### config.mk
export PLATFORM = ihp-sg13g2
export DESIGN_NAME = audio_sequencer_flat
export DESIGN_NICKNAME = d
export VERILOG_FILES = /design/src/rtl/audio_sequencer_if.sv /design/src/rtl/audio_sequencer.sv /design/src/flat_wrapper.sv
export SDC_FILE = /design/constraint.sdc
export NUM_CORES = 1
export LEC_CHECK = 0
export ABC_AREA = 1
export BUFFER_PORTS_ARGS = -buffer_cell sg13g2_buf_2
export CORE_MARGIN = 20
export CORE_UTILIZATION = 30
export CTS_CLUSTER_SIZE = 6
export DETAILED_ROUTE_END_ITERATION = 10
export SYNTH_ARGS = -nofsm -noshare
export SYNTH_HDL_FRONTEND = slang
export SYNTH_SLANG_ARGS = --single-unit
### constraint.sdc
create_clock -name i_clk -period 1.3 [get_ports i_clk]
set_clock_uncertainty 0.05 [all_clocks]
set_input_delay 0.065 -clock i_clk [delete_from_list [all_inputs] [get_ports i_clk]]
set_output_delay 0.065 -clock i_clk [all_outputs]
set_load 0.01 [all_outputs]
### src/rtl/audio_sequencer_if.sv
// Control/output bundle between game logic (master) and audio_sequencer (slave).
// The i_loop signal exists only when AUDIO_SEQ_LOOP_EN is defined.
interface audio_sequencer_if;
    logic        i_play;
    logic [1:0]  i_effect;
    logic        i_stop;
`ifdef AUDIO_SEQ_LOOP_EN
    logic        i_loop;
`endif
    logic [23:0] o_freq;
    logic        o_busy;
    logic        o_done;

`ifdef AUDIO_SEQ_LOOP_EN
    modport master (output i_play, i_effect, i_stop, i_loop,
                    input  o_freq, o_busy, o_done);
    modport slave  (input  i_play, i_effect, i_stop, i_loop,
                    output o_freq, o_busy, o_done);
`else
    modport master (output i_play, i_effect, i_stop,
                    input  o_freq, o_busy, o_done);
    modport slave  (input  i_play, i_effect, i_stop,
                    output o_freq, o_busy, o_done);
`endif
endinterface

### src/rtl/audio_sequencer.sv
// Sound-effect sequencer: walks a (freq, dur) tune table and drives a note generator.
// Optional feature macro: AUDIO_SEQ_LOOP_EN (adds i_loop, repeating tunes).
module audio_sequencer #(
    parameter int unsigned CLK_FREQ = 12000000,
    parameter int unsigned TICK_MS  = 10
) (
    input  logic              i_clk,
    input  logic              i_rst,
    audio_sequencer_if.slave  bus
);

    localparam int unsigned TICK_DIV  = CLK_FREQ / 1000 * TICK_MS;
    localparam logic [23:0] TICK_LAST = 24'(TICK_DIV - 1);

    typedef enum logic [1:0] {IDLE, LOAD, PLAY} state_t;

    state_t      state, state_n;
    logic [1:0]  eff, eff_n;
    logic [3:0]  idx, idx_n;
    logic [23:0] tick_cnt, tick_n;
    logic [7:0]  dur_cnt, dur_n;
    logic [23:0] freq_q, freq_n;
    logic        done_q, done_n;

    logic [23:0] tbl_freq;
    logic [7:0]  tbl_dur;
    logic        loop_req;
    logic [7:0]  dur_inc;

    // Entry 15 is never listed, so it always reads as an end marker.
    always_comb begin
        tbl_freq = '0;
        tbl_dur  = '0;
        case ({eff, idx})
            6'h00: begin tbl_freq = 24'd880;  tbl_dur = 8'd2; end
            6'h01: begin tbl_freq = 24'd440;  tbl_dur = 8'd2; end
            6'h10: begin tbl_freq = 24'd110;  tbl_dur = 8'd8; end
            6'h11: begin tbl_freq = 24'd0;    tbl_dur = 8'd2; end
            6'h12: begin tbl_freq = 24'd82;   tbl_dur = 8'd8; end
            6'h20: begin tbl_freq = 24'd1000; tbl_dur = 8'd3; end
            6'h21: begin tbl_freq = 24'd500;  tbl_dur = 8'd1; end
            6'h22: begin tbl_freq = 24'd0;    tbl_dur = 8'd1; end
            6'h23: begin tbl_freq = 24'd2000; tbl_dur = 8'd2; end
            6'h30: begin tbl_freq = 24'd1500; tbl_dur = 8'd1; end
            6'h31: begin tbl_freq = 24'd1200; tbl_dur = 8'd1; end
            6'h32: begin tbl_freq = 24'd900;  tbl_dur = 8'd1; end
            6'h33: begin tbl_freq = 24'd600;  tbl_dur = 8'd1; end
            default: begin tbl_freq = '0; tbl_dur = '0; end
        endcase
    end

`ifdef AUDIO_SEQ_LOOP_EN
    assign loop_req = bus.i_loop;
`else
    assign loop_req = 1'b0;
`endif

    assign dur_inc = dur_cnt + 8'd1;

    always_comb begin
        state_n = state;
        eff_n   = eff;
        idx_n   = idx;
        tick_n  = tick_cnt;
        dur_n   = dur_cnt;
        freq_n  = freq_q;
        done_n  = 1'b0;
        if (bus.i_stop) begin
            state_n = IDLE;
            idx_n   = '0;
            tick_n  = '0;
            dur_n   = '0;
            freq_n  = '0;
        end else if (state != IDLE && bus.i_play && bus.i_effect > eff) begin
            // Pre-emption restarts the new tune; the old note holds through its LOAD.
            eff_n   = bus.i_effect;
            idx_n   = '0;
            state_n = LOAD;
        end else begin
            case (state)
                IDLE: begin
                    if (bus.i_play) begin
                        eff_n   = bus.i_effect;
                        idx_n   = '0;
                        state_n = LOAD;
                    end
                end
                LOAD: begin
                    if (tbl_dur == 8'd0) begin
                        idx_n = '0;
                        if (loop_req) begin
                            state_n = LOAD;
                        end else begin
                            freq_n  = '0;
                            done_n  = 1'b1;
                            state_n = IDLE;
                        end
                    end else begin
                        freq_n  = tbl_freq;
                        tick_n  = '0;
                        dur_n   = '0;
                        state_n = PLAY;
                    end
                end
                PLAY: begin
                    if (tick_cnt == TICK_LAST) begin
                        tick_n = '0;
                        dur_n  = dur_inc;
                        if (dur_inc == tbl_dur) begin
                            idx_n   = idx + 4'd1;
                            state_n = LOAD;
                        end
                    end else begin
                        tick_n = tick_cnt + 24'd1;
                    end
                end
                default: state_n = IDLE;
            endcase
        end
    end

    always_ff @(posedge i_clk) begin
        if (i_rst) begin
            state    <= IDLE;
            eff      <= '0;
            idx      <= '0;
            tick_cnt <= '0;
            dur_cnt  <= '0;
            freq_q   <= '0;
            done_q   <= 1'b0;
        end else begin
            state    <= state_n;
            eff      <= eff_n;
            idx      <= idx_n;
            tick_cnt <= tick_n;
            dur_cnt  <= dur_n;
            freq_q   <= freq_n;
            done_q   <= done_n;
        end
    end

    assign bus.o_freq = freq_q;
    assign bus.o_done = done_q;
    assign bus.o_busy = (state != IDLE);

endmodule

### src/flat_wrapper.sv
// flat-port wrapper written by rule: the top's interface ports become plain ports
module audio_sequencer_flat 
#(
    parameter int unsigned CLK_FREQ = 12000000,
    parameter int unsigned TICK_MS  = 10
)
  (i_clk, i_rst, bus_i_play, bus_i_effect, bus_i_stop, bus_o_freq, bus_o_busy, bus_o_done);
  audio_sequencer_if bus_i ();
  input  logic i_clk;
  input  logic i_rst;
  input wire logic [$bits(bus_i.i_play)-1:0] bus_i_play;
  input wire logic [$bits(bus_i.i_effect)-1:0] bus_i_effect;
  input wire logic [$bits(bus_i.i_stop)-1:0] bus_i_stop;
  output wire logic [$bits(bus_i.o_freq)-1:0] bus_o_freq;
  output wire logic [$bits(bus_i.o_busy)-1:0] bus_o_busy;
  output wire logic [$bits(bus_i.o_done)-1:0] bus_o_done;
  assign bus_i.i_play = bus_i_play;
  assign bus_i.i_effect = bus_i_effect;
  assign bus_i.i_stop = bus_i_stop;
  assign bus_o_freq = bus_i.o_freq;
  assign bus_o_busy = bus_i.o_busy;
  assign bus_o_done = bus_i.o_done;
  audio_sequencer #(.CLK_FREQ(CLK_FREQ), .TICK_MS(TICK_MS)) u_core (.i_clk(i_clk), .i_rst(i_rst), .bus(bus_i));
endmodule
Word-level counts from Yosys, hierarchy flattened:

Memory sizes are Yosys's and may differ from the RTL's.
Cells that the tools add are included.

* memories: 1
* ROM bits: 832
* word-level logic and storage cells: 69
* output and inout port bits: 26
* bits in registers: 65

Memory list
* (name not given): words 64, bits a word 13, read ports 1, clocked after Yosys merged registers in 0, write ports 0, RTL line audio_sequencer.sv:34 `case ({eff, idx})`

* muxes and demuxes: 22
* bitwise operators: 3
* $add $sub $neg: 3
* $lt $le $gt $ge: 1
* eq/ne operators: 12
* reduce and logical (&&, ||, !) cells: 19

Operators by type and width (count)
* $mux 24: 3
* $pmux 24 s2: 1
* $add 24x1->24 const B: 1
* $eq 24x17->1 const B: 1
* $mux 4: 4
* $mux 8: 2
* $pmux 8 s2: 1
* $mux 2: 7
* $pmux 4 s3: 1
* $reduce_and 3->1: 4
* $add 8x1->8 const B: 1
* $eq 8x8->1: 1
* $logic_not 8->1: 1
* $reduce_bool 2->1: 4
* $ne 2x1->1 const B: 3
* $ne 3x1->1 const B: 2
* $pmux 2 s3: 1
* $reduce_and 5->1: 1
* $add 4x1->4 const B: 1
* $ne 2x2->1 const B: 2
* $reduce_and 4->1: 1
* $reduce_or 4->1: 1
* $ne 3x2->1 const B: 1
* $not 1->1: 3
* 10 further kinds: 12

Depth between registers and ports, before layout:

Gate-level depths: netlist of the first run.

* word-level depth: 6
* gate-level depth with buffers: 14
* depth with buffers taken out: 14

Least setup slack after synthesis of the first run:

Ideal clock, no wire load.

* path kind: flip-flop to flip-flop
* start: reg u_core.dur_cnt[0]
* end: reg u_core.idx[1]
* setup slack: -59 ps
* clock period less this slack: 1359 ps
* data arrival time: 1186 ps
* stages on the path, launching flop included: 15
* buffers on the path: 0
* setup time: 123 ps
* path through: dfrbpq_1 > nand2_2 > nor2_2 > nand3_1 > inv_1 > nand3_1 > nand2_1 > nand2_1 > nor2_1 > nand2_1 > nand2_1 > nand3_1 > nand2_1 > nand2_1 > nor2_1

* longest elaborated chain between the ends: 4

Ends and longest elaborated chain
* from (decl): RTL line audio_sequencer.sv:21 `logic [7:0] dur_cnt, dur_n;`
* from (signal assigned): RTL line audio_sequencer.sv:136 `dur_cnt <= dur_n;`
* $add 8x1->8: RTL line audio_sequencer.sv:58 `assign dur_inc = dur_cnt + 8'd1;`
* $eq 8x8->1: RTL line audio_sequencer.sv:109 `if (dur_inc == tbl_dur) begin`
* $ne 2x1->1 (no source line)
* $reduce_and 5->1 (no source line)
* to (signal assigned): RTL line audio_sequencer.sv:134 `idx <= idx_n;`
* to (decl): RTL line audio_sequencer.sv:19 `logic [3:0] idx, idx_n;`

No other way between the ends.
A chain may end at the register's enable or synchronous reset.

Worst setup path in the final report of the first run:

* start: reg u_core.tick_cnt[2]
* end: reg u_core.tick_cnt[18]

* longest elaborated chain between the ends: 3
* elaborated cells on any way between the ends: 4
* classes of those cells: add/sub: 1; eq/ne: 1; mux: 2

Ends and longest elaborated chain
* from (decl): RTL line audio_sequencer.sv:20 `logic [23:0] tick_cnt, tick_n;`
* from (signal assigned): RTL line audio_sequencer.sv:135 `tick_cnt <= tick_n;`
* $add 24x1->24 or $eq 24x17->1 (tied branches): RTL line audio_sequencer.sv:114, audio_sequencer.sv:106
* $mux 24 *: RTL line audio_sequencer.sv:106 `if (tick_cnt == TICK_LAST) begin`
* $pmux 24 s2 *: RTL line audio_sequencer.sv:80 `case (state)`

Mark *: on every way between the ends. The rest lies on a longest branch, timed or not.

==> results.ini, run 1 <==
[routing]
drt_iter0_drc = 194
wl_per_cell_microns = 19.05
drtAntennaViolNets = 0
wl_metal2_mm = 6.902
route.detailed.vias_per_inst = 5.072
wl_mm = 12.51
metal3_length_mm = 5.039
routed.top_layer = Metal4
drc = 0
firstDrtPassIters = 4
wl_metal4_microns = 571
vias = 3332

[synth]
synthTopCellsByArea = dfrbpq_1 46%, nand2_1 8.2%, nor2_1 6.4%, a21oi_1 5.3%, o21ai_1 5.0%
synth_area_sq_mm = 0.005458
ys_ff_latch = 51
yosysUniqueCellTypes = 32
synth_cells = 405
syn_avg_cell_area_sq_um = 13.48
yosysWarningCount = 1
synth_top_area_share_pct = 45.78
yosys.area.top_type = dfrbpq_1
ys_seq_area_share_pct = 45.78
ys.flop_type = dfrbpq_1

[status]
violations = negative setup slack
status = complete, but fails checks

[worst_hold_path]
hp-class = input pin to flip-flop

[global_route]
antenna_found_initial = 0
grt_pass1_vias = 3314
grt_max_degree = 9
grt_pass1_wl_mm = 19.38
gr-total-overflow = 0
track_usage_pct = 5.324

[sta]
fmax_mhz = 676.6
min_period_over_period_pct = 113.7
finalSetupTns_ns = -4.237
slew_headroom_pct = 88.26
drv_fanout = 0
finalSetupViolCount = 38
finalHoldViolCount = 0
slew_viol_final = 0
rsz0062_at_grt = yes
tightestPinTransition_ns = 0.2944
fin_ws_ns = -0.1779
finalCriticalPeriod_ns = 1.478

[layout]
nets = 658
diodes = 0
areaGrowthSynthToFinish_pct = 48.30
drive_gt1_share_pct = 25.72

[power]
p_leak_nw = 614.2
vdd_drop_max_v = 0.004567
seqPwrFrac_pct = 68.0
powerDensity_mw_per_mm2 = 389.8
sw_frac_of_total_pct = 18.24
p_sw_mw = 0.5755
finalPower_mw = 3.155
p_int_mw = 2.579
clockPowerShare_pct = 20.6
p_comb_share_pct = 11.4

[worst_setup_path]
critPathKind = flip-flop to flip-flop
critical_path.max_fanout = 2
end_kind = flip-flop
regToRegSetupSlack_ns = -0.18
cp.arrival_ns = 1.55
start_kind = flip-flop
cp.required_ns = 1.37

[clocking]
cts_tree = built
cts_buffers = 9
clockBufferDepth = 2
cts.sinks = 51
path_clk_slew_ns = 0.05
root_buffer = buf_4
cts_htree_levels = 3
clk_latency_ns = 0.24

[floorplanning]
start_util_pct = 31.60
taps = 0
dieArea_sq_mm = 0.03058
die_h_microns = 174.9
ioPinCount = 32
die_x_microns = 174.9
fp-row-count = 34
coreArea_sq_mm = 0.01727

[placed_design]
pre_cts_ws_ns = -0.2088
gp_congestion = 0.5069
hpwl_mm = 9.139
port_buffers = 17

[flow_run]
max-cap-violations = 0

==> through the flow <==
stage	hold WS, ns	instance area [sq um]	cells	utilization, %
after global routing	0.01511	8094	657	46.86
after floorplan	0.07372	5986	468	-
after detailed placement	0.1581	6895	589	39.92
after CTS	0.009157	7726	637	44.73
final	0.01642	8094	657	46.86
after global placement	0.1547	6895	589	39.92
==> repair_timing <==
item	4_1_cts	5_1_grt
endpoints found under the hold margin	2	0
hold buffers	3	0
pin swaps	34	30
endpoints found under the setup margin	45	48
gates resized for setup	81	41
setup buffers	35	30
==> sequential cells by signal, summed over array words and instances, names as in the netlist <==
signal and count:
u_core.eff 2, u_core.tick_cnt 24, u_core.bus.o_done 1, u_core.idx 4, u_core.bus.o_freq 10, u_core.dur_cnt 8, u_core.state 2
==> cell usage after synthesis (3+ instances only) <==
cell type	n
inv_2	3
nor3_1	29
o21ai_1	30
nor2_1	48
a21oi_1	32
nor2b_1	5
dfrbpq_1	51
nor3_2	3
inv_1	47
nand2b_1	7
nand2_2	3
nand3_1	22
nand4_1	12
a21o_1	3
buf_2	3
nand2_1	62
xnor2_1	3
a22oi_1	4
nor2_2	6
buf_1	16
==> critical path: stages, from the launching register on <==
cell and delay, ns:
dfrbpq_1 0.19, nand3_1 0.10, nor2b_1 0.08, buf_1 0.09, nand4_1 0.14, nor3_2 0.13
nand3_1 0.15, nor2_2 0.10, nand4_1 0.15, nand2_1 0.08, nand2_1 0.06, nor2_1 0.05
==> path summary, 6_finish.rpt <==
| kind | startpoint | end | depth (start not counted) |
|---|---|---|---|
| hold reg to reg | u_core.bus.o_freq[10] | u_core.bus.o_freq[10] | 2 |
| setup reg to reg | u_core.tick_cnt[2] | u_core.tick_cnt[18] | 11 |
| setup / recovery | u_core.tick_cnt[2] | u_core.tick_cnt[18] | 11 |
| hold / removal | bus_i_stop | u_core.dur_cnt[0] | 4 |
==> layout make-up <==
cell class	instances	area, sq um
clock buffers	11	145.2
clock inverters	5	27.22
fillers	1051	9179
inverters	51	328.4
multi-input cells	280	2820
flip-flops and latches	51	2518
tie cells	65	471.7
repair buffers	194	1784
==> cells by family (layout without fill, tap and decap cells) <==
logic type,count (synthesis),after routing,synth area share (%)
flops,51,51,45.78
compound gates,71,71,12.33
simple gates,204,204,31.68
buf+inv,72,261,8.611
other cells,2,65,0.2660
xor+xnor,5,5,1.330
==> cell usage in the layout, fill, tap and decap left out, drive strengths merged <==
master,instances
and3,2
nor4,1
dlygate4sd3,3
xor2,2
nand2,65
inv,56
nor3,32
nor2,54
nor2b,6
tiehi,51
o21ai,30
a21o,3
and2,2
dfrbpq,51
xnor2,3
tielo,14
nand4,12
nand3,22
a22oi,4
buf,202
a221oi,2
a21oi,32
nand2b,8
==> metal layers <==
| layer | track usage, % | up-vias |
|---|---|---|
| Metal1 | - | 1802 |
| Metal2 | 13.73 | 1427 |
| Metal3 | 8.211 | 103 |
| Metal4 | 0 | 0 |
| Metal5 | 0 | - |
==> power groups by stage <==
stage	Sequential [mW]	Combinational [mW]	Clock (mW)
after floorplan	2.18	0.159	0
after global placement	2.17	0.242	0
after detailed placement	2.17	0.244	0
after CTS	2.14	0.302	0.677
after global routing	2.14	0.396	0.725
final	2.14	0.361	0.649
Power figures use the tool's default switching activity.
==> inputs of run 2 (changes only) <==
CORE_UTILIZATION = 50   (was 30)
CTS_CLUSTER_DIAMETER = 200   (was unset)
PLACE_DENSITY = 0.73   (was unset)
==> results.ini, run 2 (synthesis results as in run 1) <==
[status]
status = complete, but fails checks
violations = negative setup slack

[worst_setup_path]
critPathTopFamily = simple AND/OR/NAND/NOR gates
critPathMaxStageDelay_ns = 0.20
reg2reg_depth = 10
end_kind = flip-flop
path_buf_inv = 1
critical_path.max_fanout = 3
regToRegSetupSlack_ns = -0.23
endpoint = u_core.tick_cnt[17]
cp.depth = 10
start_kind = flip-flop
startpoint = u_core.tick_cnt[1]
path_cells = nand3_1 > nor2b_2 > nand4_1 > nor3_2 > nand3_1 > nor2_2 > inv_2 > nor3_2 > o21ai_1 > nor2b_1
reg2reg_to = u_core.tick_cnt[17]
critPathKind = flip-flop to flip-flop
r2r_start = u_core.tick_cnt[1]
cp.required_ns = 1.37
cp.arrival_ns = 1.60
crit_slowest_cell = nand4_1

[clocking]
cts_tree = built
clockBufferDepth = 2
path_clk_slew_ns = 0.05
root_buffer = buf_4
cts.sinks = 51
clk_latency_ns = 0.24
cts_buffers = 9
cts_htree_levels = 3

[power]
p_leak_nw = 188.2
vdd_drop_max_v = 0.004489
p_int_mw = 2.581
sw_frac_of_total_pct = 18.53
powerDensity_mw_per_mm2 = 394.8
p_sw_mw = 0.5869
p_comb_share_pct = 11.8
clockPowerShare_pct = 20.5
seqPwrFrac_pct = 67.7
finalPower_mw = 3.168

[placed_design]
hpwl_mm = 8.675
port_buffers = 17
dp_cells = 586
gp_congestion = 0.4989
dpl-instance-area_sq_mm = 0.006918

[flow_run]
max-cap-violations = 0

[routing]
route.detailed.vias_per_inst = 5.335
wl_mm = 13.07
wl_metal2_mm = 6.818
metal3_length_mm = 5.399
drc = 0
wl_metal4_microns = 852
wl_per_cell_microns = 19.92
drt_iter0_drc = 318
drtAntennaViolNets = 0
vias = 3500
firstDrtPassIters = 5

[layout]
multiInputGateArea_sq_mm = 0.002836
final_cells = 656
nets = 657
top_register = u_core.tick_cnt
drive_gt1_share_pct = 24.09
areaGrowthSynthToFinish_pct = 47.01
nFillCells = 444
final_common_cell = buf_1
regArea_sq_mm = 0.002518
mostFrequentLayoutCells = 153 x buf_1, 51 x tiehi, 42 x inv_1, 41 x nand2_1, 40 x dfrbpq_1
fin_area_sq_mm = 0.008023
diodes = 0
largest_reg_flops = 24

[sta]
fmax_mhz = 651.9
fin_ws_ns = -0.2339
slew_viol_final = 0
finalHoldViolCount = 0
hold_slack_ns = 0.01360
min_period_over_period_pct = 118.0
finalCriticalPeriod_ns = 1.534
finalSetupTns_ns = -5.003
rsz0062_at_grt = yes
slew_headroom_pct = 88.40
drv_fanout = 0
finalSetupViolCount = 36
tightestPinTransition_ns = 0.2908

[global_route]
grt_pass1_wl_mm = 19.42
gr-total-overflow = 0
antenna_found_initial = 0
grt_pass1_vias = 3229
track_usage_pct = 8.020
grt_max_degree = 9

[floorplanning]
die_x_microns = 144.5
dieArea_sq_mm = 0.02087
fp-row-count = 26
taps = 0
start_util_pct = 53.31
die_h_microns = 144.5
ioPinCount = 32
coreArea_sq_mm = 0.01024

[worst_hold_path]
hp-class = input pin to flip-flop

## run 2: cell count changes in the layout (fill, tap and decap cells not counted), sizes merged
cell / change
buf: -1
## run 2: how the worst min path moves through the flow
stage / start / end / depth (start not counted)
2_1_floorplan: i_rst / u_core.eff[1] / 1
3_3_place_gp: i_rst / u_core.eff[0] / 2
3_5_place_dp: i_rst / u_core.eff[1] / 2
4_1_cts: bus_i_stop / u_core.eff[0] / 4
5_1_grt: bus_i_stop / u_core.eff[0] / 4
6_report: bus_i_stop / u_core.eff[0] / 4
## run 2: power groups by stage
stage	Combinational (mW)	Sequential, mW	Clock [mW]
6_report	0.373	2.14	0.650
5_1_grt	0.402	2.14	0.731
4_1_cts	0.309	2.14	0.667
3_5_place_dp	0.255	2.17	0
3_3_place_gp	0.251	2.17	0
2_1_floorplan	0.159	2.18	0
## run 2: metrics by stage
step / worst slack, ns / utilization [%]
finish: -0.2339 / 78.38
CTS: -0.1516 / 74.81
detailed placement: -0.2811 / 67.58
floorplan: -0.03314 / -
global placement: -0.2329 / 67.58
global route: -0.3597 / 78.38
## run 2: what timing repair did
action	CTS	global route
gates resized for setup	61	54
hold endpoints to repair	2	0
endpoints found under the setup margin	40	50
setup buffers	39	32
pin swaps	24	42
hold buffers	3	0
## run 2: layout make-up
cell class / instances / share of cell area (%)
clock inverter: 5 / 0.3392
inverter: 51 / 3.957
tie: 65 / 5.880
timing repair buffer: 193 / 21.28
sequential: 51 / 31.39
multi-input combinational: 280 / 35.35
clock buffer: 11 / 1.809
## run 2: routing by layer
layer	global-route usage [%]	share of wire, %
Metal5	0	0
Metal4	0.04384	6.5
Metal3	12.15	41
Metal2	20.98	52
## run 2: tightest hold or removal path, delay by kind of cell
family	cells	cell delay [ns]
buffers and inverters	1	0.06
and+or+nand+nor	3	0.15
==> inputs of run 3 (changes only) <==
PLACE_DENSITY = 0.81   (was 0.73)
==> results.ini, run 3 (synthesis results as in run 1) <==
[floorplanning]
coreArea_sq_mm = 0.01024
dieArea_sq_mm = 0.02087
taps = 0
die_x_microns = 144.5
ioPinCount = 32
die_h_microns = 144.5
fp-row-count = 26
start_util_pct = 53.31

[worst_setup_path]
critical_path.max_fanout = 5
end_kind = flip-flop
critPathKind = flip-flop to flip-flop
r2r_start = u_core.tick_cnt[2]
path_cells = nand3_1 > nor2b_1 > buf_1 > nand2_2 > nor3_2 > nand3_1 > nor2_1 > nand2_2 > nand2_2 > nand3_1 > buf_4 > nand2_1 > nand2_1 > nor2_1
start_kind = flip-flop
critPathMaxStageDelay_ns = 0.20
cp.arrival_ns = 1.62
startpoint = u_core.tick_cnt[2]
cp.required_ns = 1.37
crit_slowest_cell = dfrbpq_1

[clocking]
clockBufferDepth = 2
cts_htree_levels = 3
path_clk_slew_ns = 0.05
cts_buffers = 9
cts_tree = built
root_buffer = buf_4
cts.sinks = 51
clk_latency_ns = 0.25

[global_route]
grt_max_degree = 9
gr-total-overflow = 0
track_usage_pct = 8.361
grt_pass1_vias = 3394
antenna_found_initial = 0
grt_pass1_wl_mm = 20.31

[routing]
wl_per_cell_microns = 20.93
wl_mm = 13.81
wl_metal2_mm = 6.999
firstDrtPassIters = 4
metal3_length_mm = 5.616
drtAntennaViolNets = 0
vias = 3706
wl_metal4_mm = 1.197
route.detailed.vias_per_inst = 5.615
drc = 0
drt_iter0_drc = 315

[sta]
slew_viol_final = 0
fin_ws_ns = -0.2472
finalCriticalPeriod_ns = 1.547
min_period_over_period_pct = 119.0
fmax_mhz = 646.3
drv_fanout = 0
finalHoldViolCount = 0
finalSetupTns_ns = -5.217
slew_headroom_pct = 87.73
rsz0062_at_grt = yes
finalSetupViolCount = 37
tightestPinTransition_ns = 0.3076

[layout]
largest_reg_flops = 24
areaGrowthSynthToFinish_pct = 46.34
nFillCells = 389
utilization_pct = 78.02
final_common_cell = buf_1
diodes = 0
drive_gt1_share_pct = 24.09
top_register = u_core.tick_cnt
mostFrequentLayoutCells = 148 x buf_1, 51 x tiehi, 44 x nand2_1, 41 x inv_1, 39 x dfrbpq_1
nets = 663

[power]
vdd_drop_max_v = 0.01082
p_int_mw = 2.549
p_leak_nw = 197.4
finalPower_mw = 3.122
p_sw_mw = 0.5723
sw_frac_of_total_pct = 18.33
clockPowerShare_pct = 19.9
p_comb_share_pct = 11.4
powerDensity_mw_per_mm2 = 390.8
seqPwrFrac_pct = 68.7

[placed_design]
port_buffers = 17
gp_congestion = 0.5101
hpwl_mm = 9.180

[flow_run]
max-cap-violations = 0

[worst_hold_path]
hold_start = bus_i_play
hp-class = input pin to flip-flop

[status]
status = complete, but fails checks
violations = negative setup slack

## run 3: cell count changes in the layout (fill, tap and decap cells not counted), sizes merged
cell | before | now
buf | 201 | 204
dlygate4sd3 | 3 | 4
## run 3: layout make-up
class                      count  area (sq um)  share of cell area (%)
sequential                    51          2520                   31.55
clock buffer                   9         130.6                   1.636
clock inverter                 5         27.22                  0.3408
timing repair buffer         199          1729                   21.65
tie                           65         471.7                   5.906
multi-input combinational    280          2792                   34.96
inverter                      51         315.7                   3.953
## run 3: power groups by stage
stage	Sequential (mW)	Clock, mW	Combinational [mW]
finish	2.15	0.621	0.356
global placement	2.17	0	0.248
floorplan	2.18	0	0.159
CTS	2.14	0.637	0.296
detailed placement	2.17	0	0.257
global route	2.14	0.689	0.383
## run 3: metal layers
layer   part of all wire (%)  GRT usage (%)  up-vias
Metal1                     -              -     1814
Metal2                    51          22.14     1669
Metal3                    41          12.25      223
Metal4                   8.7         0.3288        0
Metal5                     0              0        -
## run 3: repair_timing
action / 4_1_cts / 5_1_grt
pin swaps: 27 / 33
setup buffers: 42 / 18
hold endpoints to repair: 2 / 2
hold buffers: 3 / 1
resized for setup: 62 / 41
endpoints found under the setup margin: 46 / 51
## run 3: worst paths after layout
kind / slack [ns] / to / cells after the start
worst max-delay path: -0.25 / u_core.idx[1] / 14
worst min-delay path: 0.08 / u_core.eff[1] / 5
worst max register to register: -0.25 / u_core.idx[1] / 14
worst min register to register: 0.27 / u_core.bus.o_freq[10] / 2
## run 3: critical path, delay by kind of cell, from the launching register on
family	cells	cell delay, ns
AND/OR/NAND/NOR	12	0.96
flip-flops	1	0.20
buffers and inverters	2	0.21
## run 3: through the flow
step / cells / setup slack (ns) / cell area [sq um] / hold slack [ns]
2_1_floorplan: 468 / -0.03314 / 5986 / 0.07372
3_3_place_gp: 587 / -0.1783 / 6891 / 0.1531
3_5_place_dp: 587 / -0.2432 / 6891 / 0.1564
4_1_cts: 645 / -0.1569 / 7650 / 0.0002086
5_1_grt: 660 / -0.3473 / 7987 / 0.08362
6_report: 660 / -0.2472 / 7987 / 0.08456
